==> config.mk <==
export PLATFORM = asap7
export DESIGN_NAME = jtsdram_bank_rw
export DESIGN_NICKNAME = d
export VERILOG_FILES = /design/src/rtl/jtsdram_pkg.sv /design/src/rtl/jtsdram_rnd.sv /design/src/rtl/jtsdram_bank_rw.sv
export SDC_FILE = /design/constraint.sdc
export NUM_CORES = 1
export LEC_CHECK = 0
export BUFFER_PORTS_ARGS = -buffer_cell BUFx4_ASAP7_75t_R
export CAP_MARGIN = 15
export CORE_MARGIN = 1.2
export CORE_UTILIZATION = 50
export CORNER = BC
export CTS_CLUSTER_DIAMETER = 40
export DETAILED_ROUTE_END_ITERATION = 8
export PLACE_DENSITY = 0.77
export SLEW_MARGIN = 20
export SYNTH_ARGS = -nofsm -noshare
export SYNTH_HDL_FRONTEND = slang
export SYNTH_SLANG_ARGS = --single-unit
==> constraint.sdc <==
# times in ps, capacitances in fF
create_clock -name clk -period 395 [get_ports clk]
set_input_delay 19.75 -clock clk [delete_from_list [all_inputs] [get_ports clk]]
set_output_delay 19.75 -clock clk [all_outputs]
set_load 2 [all_outputs]
==> src/rtl/jtsdram_pkg.sv <==
// Shared definitions for the SDRAM bank tester: FSM states, sweep modes and the
// per-address write pattern.
package jtsdram_pkg;

    typedef enum logic [3:0] {
        IDLE,
        GAP,
        WR_REQ,
        WR_WAIT,
        RD_REQ,
        RD_WAIT,
        CHK,
        ADV,
        DONE
    } state_t;

    localparam logic MODE_RO = 1'b0;
    localparam logic MODE_RW = 1'b1;

    // Callers zero-extend the address and seed, then truncate the result to the data width
    function automatic logic [63:0] pat(input logic [63:0] addr, input logic [63:0] seed);
        return addr ^ seed;
    endfunction

endpackage

==> src/rtl/jtsdram_rnd.sv <==
// 16-bit Fibonacci LFSR (x^16+x^14+x^13+x^11) used for pacing gaps; exposes the low OW bits.
module jtsdram_rnd #(
    parameter int OW = 16
) (
    input  logic          rst,
    input  logic          clk,
    input  logic          adv,
    output logic [OW-1:0] rnd
);

    logic [15:0] lfsr;

    always_ff @(posedge clk, posedge rst) begin
        if (rst)
            lfsr <= 16'hACE1;
        else if (adv)
            lfsr <= {lfsr[14:0], lfsr[15] ^ lfsr[13] ^ lfsr[12] ^ lfsr[10]};
    end

    assign rnd = lfsr[OW-1:0];

endmodule

==> src/rtl/jtsdram_bank_rw.sv <==
// SDRAM bank tester: read-verify (MODE_RO) or write-pattern-then-read (MODE_RW) sweep over 0..LAST.
// Define JTSDRAM_BANK_ERRLOG_EN to add err_addr/err_got/err_exp capture of the first mismatch.
module jtsdram_bank_rw
    import jtsdram_pkg::*;
#(
    parameter int          AW   = 22,
    parameter int          DW   = 16,
    parameter int unsigned LAST = 2**AW-1,
    parameter logic [15:0] SEED = 16'h5A3C,
    parameter int          EW   = 8
) (
    input  logic          rst,
    input  logic          clk,
    input  logic          start,
    input  logic          mode,
    input  logic          slow,
    input  logic          LVBL,
    input  logic [DW-1:0] data_ref,
    output logic [AW-1:0] cnt_addr,
    output logic [AW-1:0] sdram_addr,
    output logic          rd,
    output logic          wr,
    output logic [DW-1:0] din,
    input  logic          ack,
    input  logic          rdy,
    input  logic [DW-1:0] data_read,
    output logic          bad,
    output logic [EW-1:0] err_cnt,
    output logic          done
`ifdef JTSDRAM_BANK_ERRLOG_EN
    ,
    output logic [AW-1:0] err_addr,
    output logic [DW-1:0] err_got,
    output logic [DW-1:0] err_exp
`endif
);

    localparam logic [AW-1:0] LAST_A = AW'(LAST);

    state_t        st;
    logic          phase_wr;
    logic          mode_q;
    logic [3:0]    gap;
    logic [3:0]    rnd4;
    logic [DW-1:0] rd_data;
    logic [DW-1:0] pat_cur;
    logic [DW-1:0] exp_val;
    logic          pace_ok;
    logic          mismatch;

    jtsdram_rnd #(.OW(4)) u_rnd (
        .rst (rst),
        .clk (clk),
        .adv (1'b1),
        .rnd (rnd4)
    );

    assign sdram_addr = cnt_addr;
    assign pat_cur    = DW'(pat(64'(cnt_addr), 64'(SEED)));
    assign pace_ok    = slow ? (gap == 4'hf) : LVBL;
    assign exp_val    = (mode_q == MODE_RO) ? data_ref : pat_cur;
    // 4-state compare so that X/Z on the bus is reported as an error
    assign mismatch   = (rd_data !== exp_val);

    always_ff @(posedge clk, posedge rst) begin
        if (rst) begin
            st       <= IDLE;
            phase_wr <= 1'b0;
            mode_q   <= MODE_RO;
            gap      <= 4'hf;
            rd_data  <= '0;
            cnt_addr <= '0;
            rd       <= 1'b0;
            wr       <= 1'b0;
            din      <= '0;
            bad      <= 1'b0;
            err_cnt  <= '0;
            done     <= 1'b0;
`ifdef JTSDRAM_BANK_ERRLOG_EN
            err_addr <= '0;
            err_got  <= '0;
            err_exp  <= '0;
`endif
        end else if (start) begin
            // Abort anything in flight; a late rdy lands in GAP and is ignored there
            st       <= GAP;
            mode_q   <= mode;
            phase_wr <= (mode == MODE_RW);
            cnt_addr <= '0;
            rd       <= 1'b0;
            wr       <= 1'b0;
            bad      <= 1'b0;
            err_cnt  <= '0;
            done     <= 1'b0;
`ifdef JTSDRAM_BANK_ERRLOG_EN
            err_addr <= '0;
            err_got  <= '0;
            err_exp  <= '0;
`endif
        end else begin
            case (st)
                IDLE, DONE: ;
                GAP: begin
                    if (gap != 4'hf)
                        gap <= gap + 4'd1;
                    if (pace_ok) begin
                        if (phase_wr) begin
                            wr  <= 1'b1;
                            din <= pat_cur;
                            st  <= WR_REQ;
                        end else begin
                            rd  <= 1'b1;
                            st  <= RD_REQ;
                        end
                    end
                end
                WR_REQ: begin
                    if (ack) begin
                        wr <= 1'b0;
                        st <= rdy ? ADV : WR_WAIT;
                    end
                end
                WR_WAIT: begin
                    if (rdy)
                        st <= ADV;
                end
                RD_REQ: begin
                    if (ack) begin
                        rd <= 1'b0;
                        if (rdy) begin
                            rd_data <= data_read;
                            st      <= CHK;
                        end else begin
                            st      <= RD_WAIT;
                        end
                    end
                end
                RD_WAIT: begin
                    if (rdy) begin
                        rd_data <= data_read;
                        st      <= CHK;
                    end
                end
                CHK: begin
                    if (mismatch) begin
                        bad <= 1'b1;
                        if (err_cnt != '1)
                            err_cnt <= err_cnt + 1'b1;
`ifdef JTSDRAM_BANK_ERRLOG_EN
                        if (!bad) begin
                            err_addr <= cnt_addr;
                            err_got  <= rd_data;
                            err_exp  <= exp_val;
                        end
`endif
                    end
                    st <= ADV;
                end
                ADV: begin
                    gap <= (LVBL && !slow) ? 4'hd : rnd4;
                    if (cnt_addr == LAST_A) begin
                        if (phase_wr) begin
                            phase_wr <= 1'b0;
                            cnt_addr <= '0;
                            st       <= GAP;
                        end else begin
                            done     <= 1'b1;
                            st       <= DONE;
                        end
                    end else begin
                        cnt_addr <= cnt_addr + 1'b1;
                        st       <= GAP;
                    end
                end
                default: st <= IDLE;
            endcase
        end
    end

endmodule
==> results of run 1 <==
[sequential cells by signal (all words and copies together), names as in the netlist]
signal	flops
err_cnt	8
bad	1
mode_q	1
done	1
din	16
cnt_addr	22
u_rnd.lfsr	16
rd_data	16
rd	1
st	4
wr	1
phase_wr	1
gap	4
[cells in the mapped netlist (all sizes together)]
cell / count / share of area, %
DFFASRHQN: 92 / 46
OA211: 8 / 1.2
TIEHI: 1 / 0.058
XNOR2: 15 / 3.2
OR2: 8 / 0.97
OR5: 7 / 1.1
AO211: 2 / 0.62
AOI21: 6 / 0.93
AOI22: 1 / 0.19
AO32: 3 / 0.47
BUF: 55 / 5.7
OR4: 11 / 1.5
AND4: 5 / 0.68
INV: 86 / 5.0
OA31: 1 / 0.29
AOI211: 3 / 0.70
AO221: 4 / 0.78
AND5: 2 / 0.31
XOR2: 10 / 2.1
NOR3: 1 / 0.21
OR3: 15 / 1.9
NAND3: 1 / 0.39
NOR2: 23 / 2.8
OA21: 47 / 6.4
AND2: 22 / 2.6
AND3: 20 / 2.3
AO22: 2 / 0.35
AO21: 31 / 3.6
OAI21: 16 / 2.5
NAND2: 40 / 4.7
[path summary, 6_finish.rpt]
path / to / slack, ps / cells past startpoint
max in group asynchronous: cnt_addr[18]$_DFFE_PP0P_ / 280 / 3
worst max-delay path: err_cnt[0]$_DFFE_PP0P_ / 99 / 7
min in group asynchronous: err_cnt[4]$_DFFE_PP0P_ / 10 / 2
worst min-delay path: bad$_DFFE_PP0P_ / 10 / 3
worst min register to register: u_rnd.lfsr[10]$_DFF_PP1_ / 31 / 1
worst max register to register: err_cnt[0]$_DFFE_PP0P_ / 99 / 7
[worst max-delay path, cell delays in order, from the launching register on]
cell and delay (ps):
DFFASRHQNx1 81, INVx3 28, AO21x1 25, XOR2x2 25
AND4x1 21, AND5x1 52, AND3x1 27, AO211x2 18
[layout make-up]
type,instances,area share [%]
clock buffers,15,1.671
clock inverters,1,0.07806
inverters,86,4.075
multi-input cells,304,34.44
flip-flops and latches,92,37.35
well taps,88,2.748
tie cells,92,4.309
repair buffers,151,15.33
[power by group]
| group | total [µW] | leakage (µW) | internal (µW) | switching [µW] |
|---|---|---|---|---|
| Clock | 201 | 0.00121 | 91.3 | 110 |
| Combinational | 498 | 0.0376 | 297 | 201 |
| Sequential | 468 | 0.0101 | 382 | 85.1 |
| Total | 1170 | 0.0489 | 770 | 396 |
[logic make-up (layout without fill, tap and decap cells)]
logic type	after synthesis	count (layout)	synth area share [%]
DFF	92	92	46.41
and+or+nand+nor	155	155	19.40
buffers and inverters	141	253	10.73
AOI/OAI and AO/OA	124	124	18.04
other	1	92	0.05821
xor gates and xnor gates	25	25	5.355
[cell usage in the layout (no fill, tap or decap), drive strengths merged, types with 16 or more instances in the layout]
cell       synthesis  final
AND2              22     22
AND3              20     20
AO21              31     31
BUF               55    166
DFFASRHQN         92     92
INV               86     87
NAND2             40     40
NOR2              23     23
OA21              47     47
OAI21             16     16
TIEHI              1     92
[metrics by stage]
| step | instances | power [µW] | worst slack [ps] | utilization [%] | cell area, µm² |
|---|---|---|---|---|---|
| floorplan | 629 | 874.0 | 121.7 | - | 79.13 |
| global placement | 778 | 957.7 | 109.6 | 61.52 | 89.20 |
| detailed placement | 778 | 965.1 | 104.4 | 61.52 | 89.20 |
| CTS | 822 | 1168 | 101.2 | 64.06 | 92.87 |
| global route | 829 | 1206 | 92.11 | 64.41 | 93.38 |
| finish | 829 | 1166 | 98.53 | 64.41 | 93.38 |
[metal layers]
layer | up-vias | global-route usage [%] | share of wire [%]
M1 | 2027 | - | -
M2 | 2957 | 19.54 | 37
M3 | 370 | 17.02 | 49
M4 | 79 | 2.521 | 10
M5 | 0 | 3.056 | 4.5
M6 | 0 | 0 | 0
M7 | - | 0 | 0
[timing repair]
action,in CTS,in global routing
hold endpoints to repair,19,7
gates resized for setup,0,0
hold buffers,28,7
==> impl_metrics.env, run 1 <==
export IMPL_status="finished clean"
export IMPL_clk_latency_ps=48
export IMPL_finalHoldViolCount=0
export IMPL_crit_fanout=18
export IMPL_synth_seq_area_share_pct=46.41
export IMPL_hp_start="start"
export IMPL_wl_m2_um=551
export IMPL_yosysWarnings=1
export IMPL_avgSynthCellArea_um2=0.1397
export IMPL_critPathKind="flip-flop to flip-flop"
export IMPL_portBuffers=111
export IMPL_dr_total_vias=5433
export IMPL_start_util_pct=51.83
export IMPL_clkTransAtPathRegs_ps=20
export IMPL_slew_headroom_pct=38.62
export IMPL_hp_class="input port to flip-flop"
export IMPL_hpwl_um=1179
export IMPL_grt_pass1_vias=4889
export IMPL_multi_input_area_um2=32.16
export IMPL_post_route_period_util_pct=75.06
export IMPL_nFillCells=754
export IMPL_synth_distinct_cells=40
export IMPL_syn_area_um2=75.15
export IMPL_cap_violations=0
export IMPL_htree_levels=3
export IMPL_cts_buffers_inserted=9
export IMPL_cts_tree="built"
export IMPL_grt_util_all_layers_pct=8.585
export IMPL_powerDensity_mw_per_mm2=12490
export IMPL_peakVddDrop_mv=3.678
export IMPL_worstSetupStartpoint="mode_q$_DFFE_PP0P_"
export IMPL_p_leak_uw=0.04889
export IMPL_setup_viol=0
export IMPL_drtIter0Drc=130
export IMPL_ant_nets=0
export IMPL_seq_area_um2=34.88
export IMPL_cts_buffer_depth=2
export IMPL_finalWirelength_um=1509
export IMPL_antenna_cells=0
export IMPL_grt_ovfl_total=0
export IMPL_arrival_ps=332
export IMPL_r2r_start="mode_q$_DFFE_PP0P_"
export IMPL_fin_crit_ps=296.5
export IMPL_required_ps=430
export IMPL_maxSlewViolCount=0
export IMPL_die_h_um=14.66
export IMPL_drive_gt1_share_pct=38.87
export IMPL_drc_errors=0
export IMPL_startpoint_type="flip-flop"
export IMPL_holdWs_ps=10.03
export IMPL_viasPerCell=6.554
export IMPL_fp_coreArea_um2=145.0
export IMPL_dr_wl_m3_um=732
export IMPL_grt_pass1_wl_um=2374
export IMPL_clock_skew_ps=3.335
export IMPL_syn2layout_area_growth_pct=24.27
export IMPL_m4_length_um=157
export IMPL_netlist_instances=538
export IMPL_synth_seq_cells=92
export IMPL_clockRootBuffer="BUFx4"
export IMPL_max_freq_mhz=3373
export IMPL_wire_per_inst_um=1.820
export IMPL_die_w_um=14.66
export IMPL_end_kind="flip-flop"
export IMPL_dr_pass1_iters=4
export IMPL_cts_setup_buffers=0
export IMPL_rsz0062_at_grt="no"
export IMPL_rows=44
export IMPL_clock_sinks=92
export IMPL_dieArea_um2=214.9
export IMPL_grt_max_degree=51
export IMPL_worst_pin_slew_ps=196.4
export IMPL_setup_tns_ps=0
export IMPL_finish_net_count=776
export IMPL_io_pins=112
export IMPL_gp_congestion=0.5885
Note: power is estimated with default switching activity, not from simulation.
==> run 2, diff against run 1 <==
- PLACE_DENSITY: 0.77 -> 0.8
- clock period: 395 -> 270 ps (I/O delays scaled with it)
==> impl_metrics.env, run 2 (synthesis results as in run 1) <==
export IMPL_powerDensity_mw_per_mm2=18130
export IMPL_clockRootBuffer="BUFx4"
export IMPL_status="finished clean"
export IMPL_final_area_um2=95.88
export IMPL_cts_repair_resized=0
export IMPL_power_switching_uw=595.7
export IMPL_clkTransAtPathRegs_ps=19
export IMPL_viasPerCell=6.488
export IMPL_die_h_um=14.66
export IMPL_final_cell_mix="120 x BUFx4, 92 x DFFASRHQNx1, 92 x TIEHIx1, 84 x INVx1, 47 x OA21x2"
export IMPL_cts_buffers_inserted=9
export IMPL_grt_pass1_vias=5099
export IMPL_final_common_cell="BUFx4"
export IMPL_cts_buffer_depth=2
export IMPL_intPower_uw=1142
export IMPL_dr_pass1_iters=4
export IMPL_finalWirelength_um=1535
export IMPL_max_freq_mhz=3829
export IMPL_startpoint_type="flip-flop"
export IMPL_post_route_util_pct=66.13
export IMPL_grt_ovfl_total=0
export IMPL_drc_errors=0
export IMPL_grt_max_degree=40
export IMPL_hpwl_um=1191
export IMPL_fin_crit_ps=261.2
export IMPL_die_w_um=14.66
export IMPL_end_kind="flip-flop"
export IMPL_drive_gt1_share_pct=41.02
export IMPL_swShare_pct=34.27
export IMPL_worst_pin_slew_ps=153.6
export IMPL_peakVddDrop_mv=4.692
export IMPL_critPathKind="flip-flop to flip-flop"
export IMPL_syn2layout_area_growth_pct=27.59
export IMPL_cts_tree="built"
export IMPL_p_leak_uw=0.05238
export IMPL_antenna_cells=0
export IMPL_power_frac_seq_pct=38.1
export IMPL_largest_register_ffs=22
export IMPL_drtIter0Drc=177
export IMPL_io_pins=112
export IMPL_maxSlewViolCount=0
export IMPL_slew_headroom_pct=51.99
export IMPL_finish_net_count=803
export IMPL_htree_levels=3
export IMPL_dr_total_vias=5554
export IMPL_start_util_pct=51.83
export IMPL_clock_skew_ps=3.632
export IMPL_top_register="cnt_addr"
export IMPL_ant_nets=0
export IMPL_dpl_cell_area_um2=91.24
export IMPL_post_route_period_util_pct=96.72
export IMPL_clock_sinks=92
export IMPL_portBuffers=111
export IMPL_gp_congestion=0.5648
export IMPL_crit_fanout=11
export IMPL_p_comb_share_pct=44.7
export IMPL_grt_pass1_wl_um=2484
export IMPL_dieArea_um2=214.9
export IMPL_rsz0062_at_grt="no"
export IMPL_wire_per_inst_um=1.793
export IMPL_arrival_ps=296
export IMPL_setup_tns_ps=0
export IMPL_required_ps=305
export IMPL_grt_util_all_layers_pct=8.950
export IMPL_finalHoldViolCount=0
export IMPL_fp_coreArea_um2=145.0
export IMPL_clk_latency_ps=49
export IMPL_setup_viol=0
export IMPL_cap_violations=0
export IMPL_p_clk_share_pct=17.2
export IMPL_hp_class="input port to flip-flop"
export IMPL_rows=44
## run 2: routing by layer
layer  vias up  global-route usage, %  wire length, µm
M4          81                  2.392              168
M7           -                      0                0
M3         402                  17.46              739
M5           0                  3.269               70
M2        2990                  20.83              556
M1        2081                      -                -
M6           0                      0                0
## run 2: cell type report
class	instances	area, µm²
fill	732	49.11
sequential	92	34.88
multi-input combinational	304	32.16
timing repair buffer	178	16.78
tie	92	4.024
inverter	86	3.805
tap	88	2.566
clock buffer	13	1.414
clock inverter	3	0.2479
## run 2: final timing paths
kind / start / end / slack (ps) / cells after the start
max: mode_q$_DFFE_PP0P_ / err_cnt[0]$_DFFE_PP0P_ / 9 / 8
min: ack / rd$_DFFE_PP0P_ / 5 / 4
max reg2reg: mode_q$_DFFE_PP0P_ / err_cnt[0]$_DFFE_PP0P_ / 9 / 8
min reg2reg: u_rnd.lfsr[5]$_DFF_PP1_ / u_rnd.lfsr[6]$_DFF_PP1_ / 30 / 1
max in group asynchronous: rst / rd_data[6]$_DFFE_PP0P_ / 167 / 4
min in group asynchronous: rst / din[14]$_DFFE_PP0P_ / 7 / 3
## run 2: stage by stage
stage | hold WS [ps] | instances | setup slack [ps] | power, µW
after floorplan | 17.23 | 629 | 2.991 | 1279
after global placement | 31.00 | 800 | -1.385 | 1417
after detailed placement | 31.23 | 800 | -8.808 | 1430
after CTS | 3.379 | 854 | 2.803 | 1735
after global routing | 2.728 | 856 | 3.496 | 1798
final | 4.897 | 856 | 8.850 | 1738
## run 2: power by group through the flow
stage	combinational (µW)	clock [µW]	sequential [µW]
after floorplan	621	0	657
after global placement	743	0	674
after detailed placement	754	0	676
after CTS	771	302	662
after global routing	812	316	669
final	777	299	663
## run 2: worst max-delay path: stages (launching register included)
cell and delay, ps:
DFFASRHQNx1 45, BUFx3 21, AND2x2 17, AO21x1 17, XOR2x2 24, AND4x1 22, AND5x1 53, AND3x1 27
AO211x2 18
## run 2: what timing repair did
action | 4_1_cts | 5_1_grt
hold endpoints to repair | 23 | 0
hold buffers | 36 | 0
endpoints found under the setup margin | 6 | 1
setup buffers | 2 | 2
pin swaps | 0 | 1
==> run 3, diff against run 2 <==
- GPL_TIMING_DRIVEN: not set -> 0
==> impl_metrics.env, run 3 (synthesis results as in run 1) <==
export IMPL_gp_congestion=0.5727
export IMPL_nFillCells=730
export IMPL_use_m2_pct=20.57
export IMPL_hpwl_um=1233
export IMPL_status="finished clean"
export IMPL_required_ps=306
export IMPL_max_freq_mhz=3785
export IMPL_fp_coreArea_um2=145.0
export IMPL_top_register="cnt_addr"
export IMPL_ant_nets=0
export IMPL_htree_levels=3
export IMPL_antenna_cells=0
export IMPL_crit_fanout=10
export IMPL_post_route_period_util_pct=97.85
export IMPL_timing_final_ws_setup_ps=5.798
export IMPL_clkTransAtPathRegs_ps=22
export IMPL_grt_pass1_wl_um=2588
export IMPL_startpoint_type="flip-flop"
export IMPL_drc_errors=0
export IMPL_end_kind="flip-flop"
export IMPL_final_common_cell="BUFx4"
export IMPL_peakVddDrop_mv=5.555
export IMPL_clk_latency_ps=50
export IMPL_cap_violations=0
export IMPL_powerDensity_mw_per_mm2=17790
export IMPL_clockRootBuffer="BUFx4"
export IMPL_grt_util_m4_pct=2.595
export IMPL_critPathKind="flip-flop to flip-flop"
export IMPL_drtIter0Drc=135
export IMPL_worstSetupStartpoint="cnt_addr[12]$_DFFE_PP0P_"
export IMPL_clock_skew_ps=3.309
export IMPL_hp_class="input port to flip-flop"
export IMPL_syn2layout_area_growth_pct=31.22
export IMPL_pre_cts_ws_ps=-1.233
export IMPL_rsz0062_at_grt="yes"
export IMPL_dr_pass1_iters=3
export IMPL_start_util_pct=51.83
export IMPL_viasPerCell=6.421
export IMPL_finalWirelength_um=1615
export IMPL_arrival_ps=301
export IMPL_io_pins=112
export IMPL_grt_util_all_layers_pct=9.411
export IMPL_maxSlewViolCount=0
export IMPL_largest_register_ffs=22
export IMPL_dr_total_vias=5695
export IMPL_grt_max_degree=43
export IMPL_finalHoldViolCount=0
export IMPL_use_m3_pct=19.49
export IMPL_wire_per_inst_um=1.821
export IMPL_die_h_um=14.66
export IMPL_worst_pin_slew_ps=75.91
export IMPL_cts_buffers_inserted=9
export IMPL_hp_start="ack"
export IMPL_fin_crit_ps=264.2
export IMPL_rows=44
export IMPL_clock_sinks=92
export IMPL_slew_headroom_pct=76.28
export IMPL_drive_gt1_share_pct=43.30
export IMPL_grt_pass1_vias=5294
export IMPL_cts_buffer_depth=2
export IMPL_cts_tree="built"
export IMPL_setup_tns_ps=0
export IMPL_portBuffers=110
export IMPL_dieArea_um2=214.9
export IMPL_die_w_um=14.66
export IMPL_finish_net_count=834
export IMPL_holdWs_ps=3.731
export IMPL_r2r_start="cnt_addr[12]$_DFFE_PP0P_"
export IMPL_setup_viol=0
export IMPL_busiest_layer="M2"
export IMPL_p_leak_uw=0.05418
export IMPL_final_cell_mix="119 x BUFx4, 92 x DFFASRHQNx1, 92 x TIEHIx1, 87 x BUFx2, 84 x INVx1"
export IMPL_grt_ovfl_total=0
==> run 3: cell types whose count changed in the layout (fill, tap and decap cells not counted), sizes merged <==
cell     previous run  this run
INV                89        91
BUF               191       219
CKINVDC             0         1
==> run 3: worst max-delay path: stages, from the launching register on <==
cell	delay (ps)
DFFASRHQNx1	60
OR5x1	39
OR4x2	39
OR2x2	24
OAI21x1	16
BUFx6f	19
OR3x2	17
XNOR2x2	28
NOR2x2	7
==> run 3: final timing paths <==
| check | slack, ps | cells past startpoint | endpoint |
|---|---|---|---|
| setup / recovery | 6 | 8 | cnt_addr[6]$_DFFE_PP0P_ |
| hold / removal | 4 | 4 | rd$_DFFE_PP0P_ |
| setup reg to reg | 6 | 8 | cnt_addr[6]$_DFFE_PP0P_ |
| hold reg to reg | 30 | 1 | u_rnd.lfsr[15]$_DFF_PP1_ |
| max in group asynchronous | 206 | 5 | gap[2]$_DFFE_PP1P_ |
| min in group asynchronous | 10 | 5 | err_cnt[6]$_DFFE_PP0P_ |
==> run 3: layout make-up <==
type                       count  area [µm²]  share of cell area, %
timing repair buffer         155       15.06                  15.27
clock inverter                 6      0.7727                 0.7837
clock buffer                  10       1.094                  1.109
tap                           88       2.566                  2.602
buffer                        54       4.228                  4.288
tie                           92       4.024                  4.081
sequential                    92       34.88                  35.37
multi-input combinational    304       32.16                  32.62
inverter                      86       3.820                  3.874
==> run 3: routing by layer <==
layer / vias up / wire length, µm
M7: - / 0
M6: 0 / 0
M5: 0 / 72
M4: 81 / 167
M3: 386 / 807
M2: 3085 / 568
M1: 2143 / -
==> run 3: power breakdown <==
| part | internal [µW] | leakage, µW | switching, µW |
|---|---|---|---|
| Combinational | 459 | 0.0428 | 333 |
| Sequential | 558 | 0.0101 | 98.8 |
| Clock | 113 | 0.00127 | 193 |
==> run 3: metrics by stage <==
step / cells / utilization, % / total power [µW] / cell area, µm²
after detailed placement: 829 / 64.55 / 1444 / 93.59
final: 887 / 68.01 / 1755 / 98.60
after floorplan: 629 / - / 1279 / 79.13
after global routing: 887 / 68.01 / 1808 / 98.60
after CTS: 887 / 67.98 / 1753 / 98.56
after global placement: 827 / 64.09 / 1427 / 92.92
==> run 3: timing repair <==
action,CTS,global route
setup buffers,3,1
cloned,0,0
pin swaps,0,0
resized for setup,0,1
hold endpoints to repair,63,0
setup endpoints to repair,3,5
hold buffers,39,0
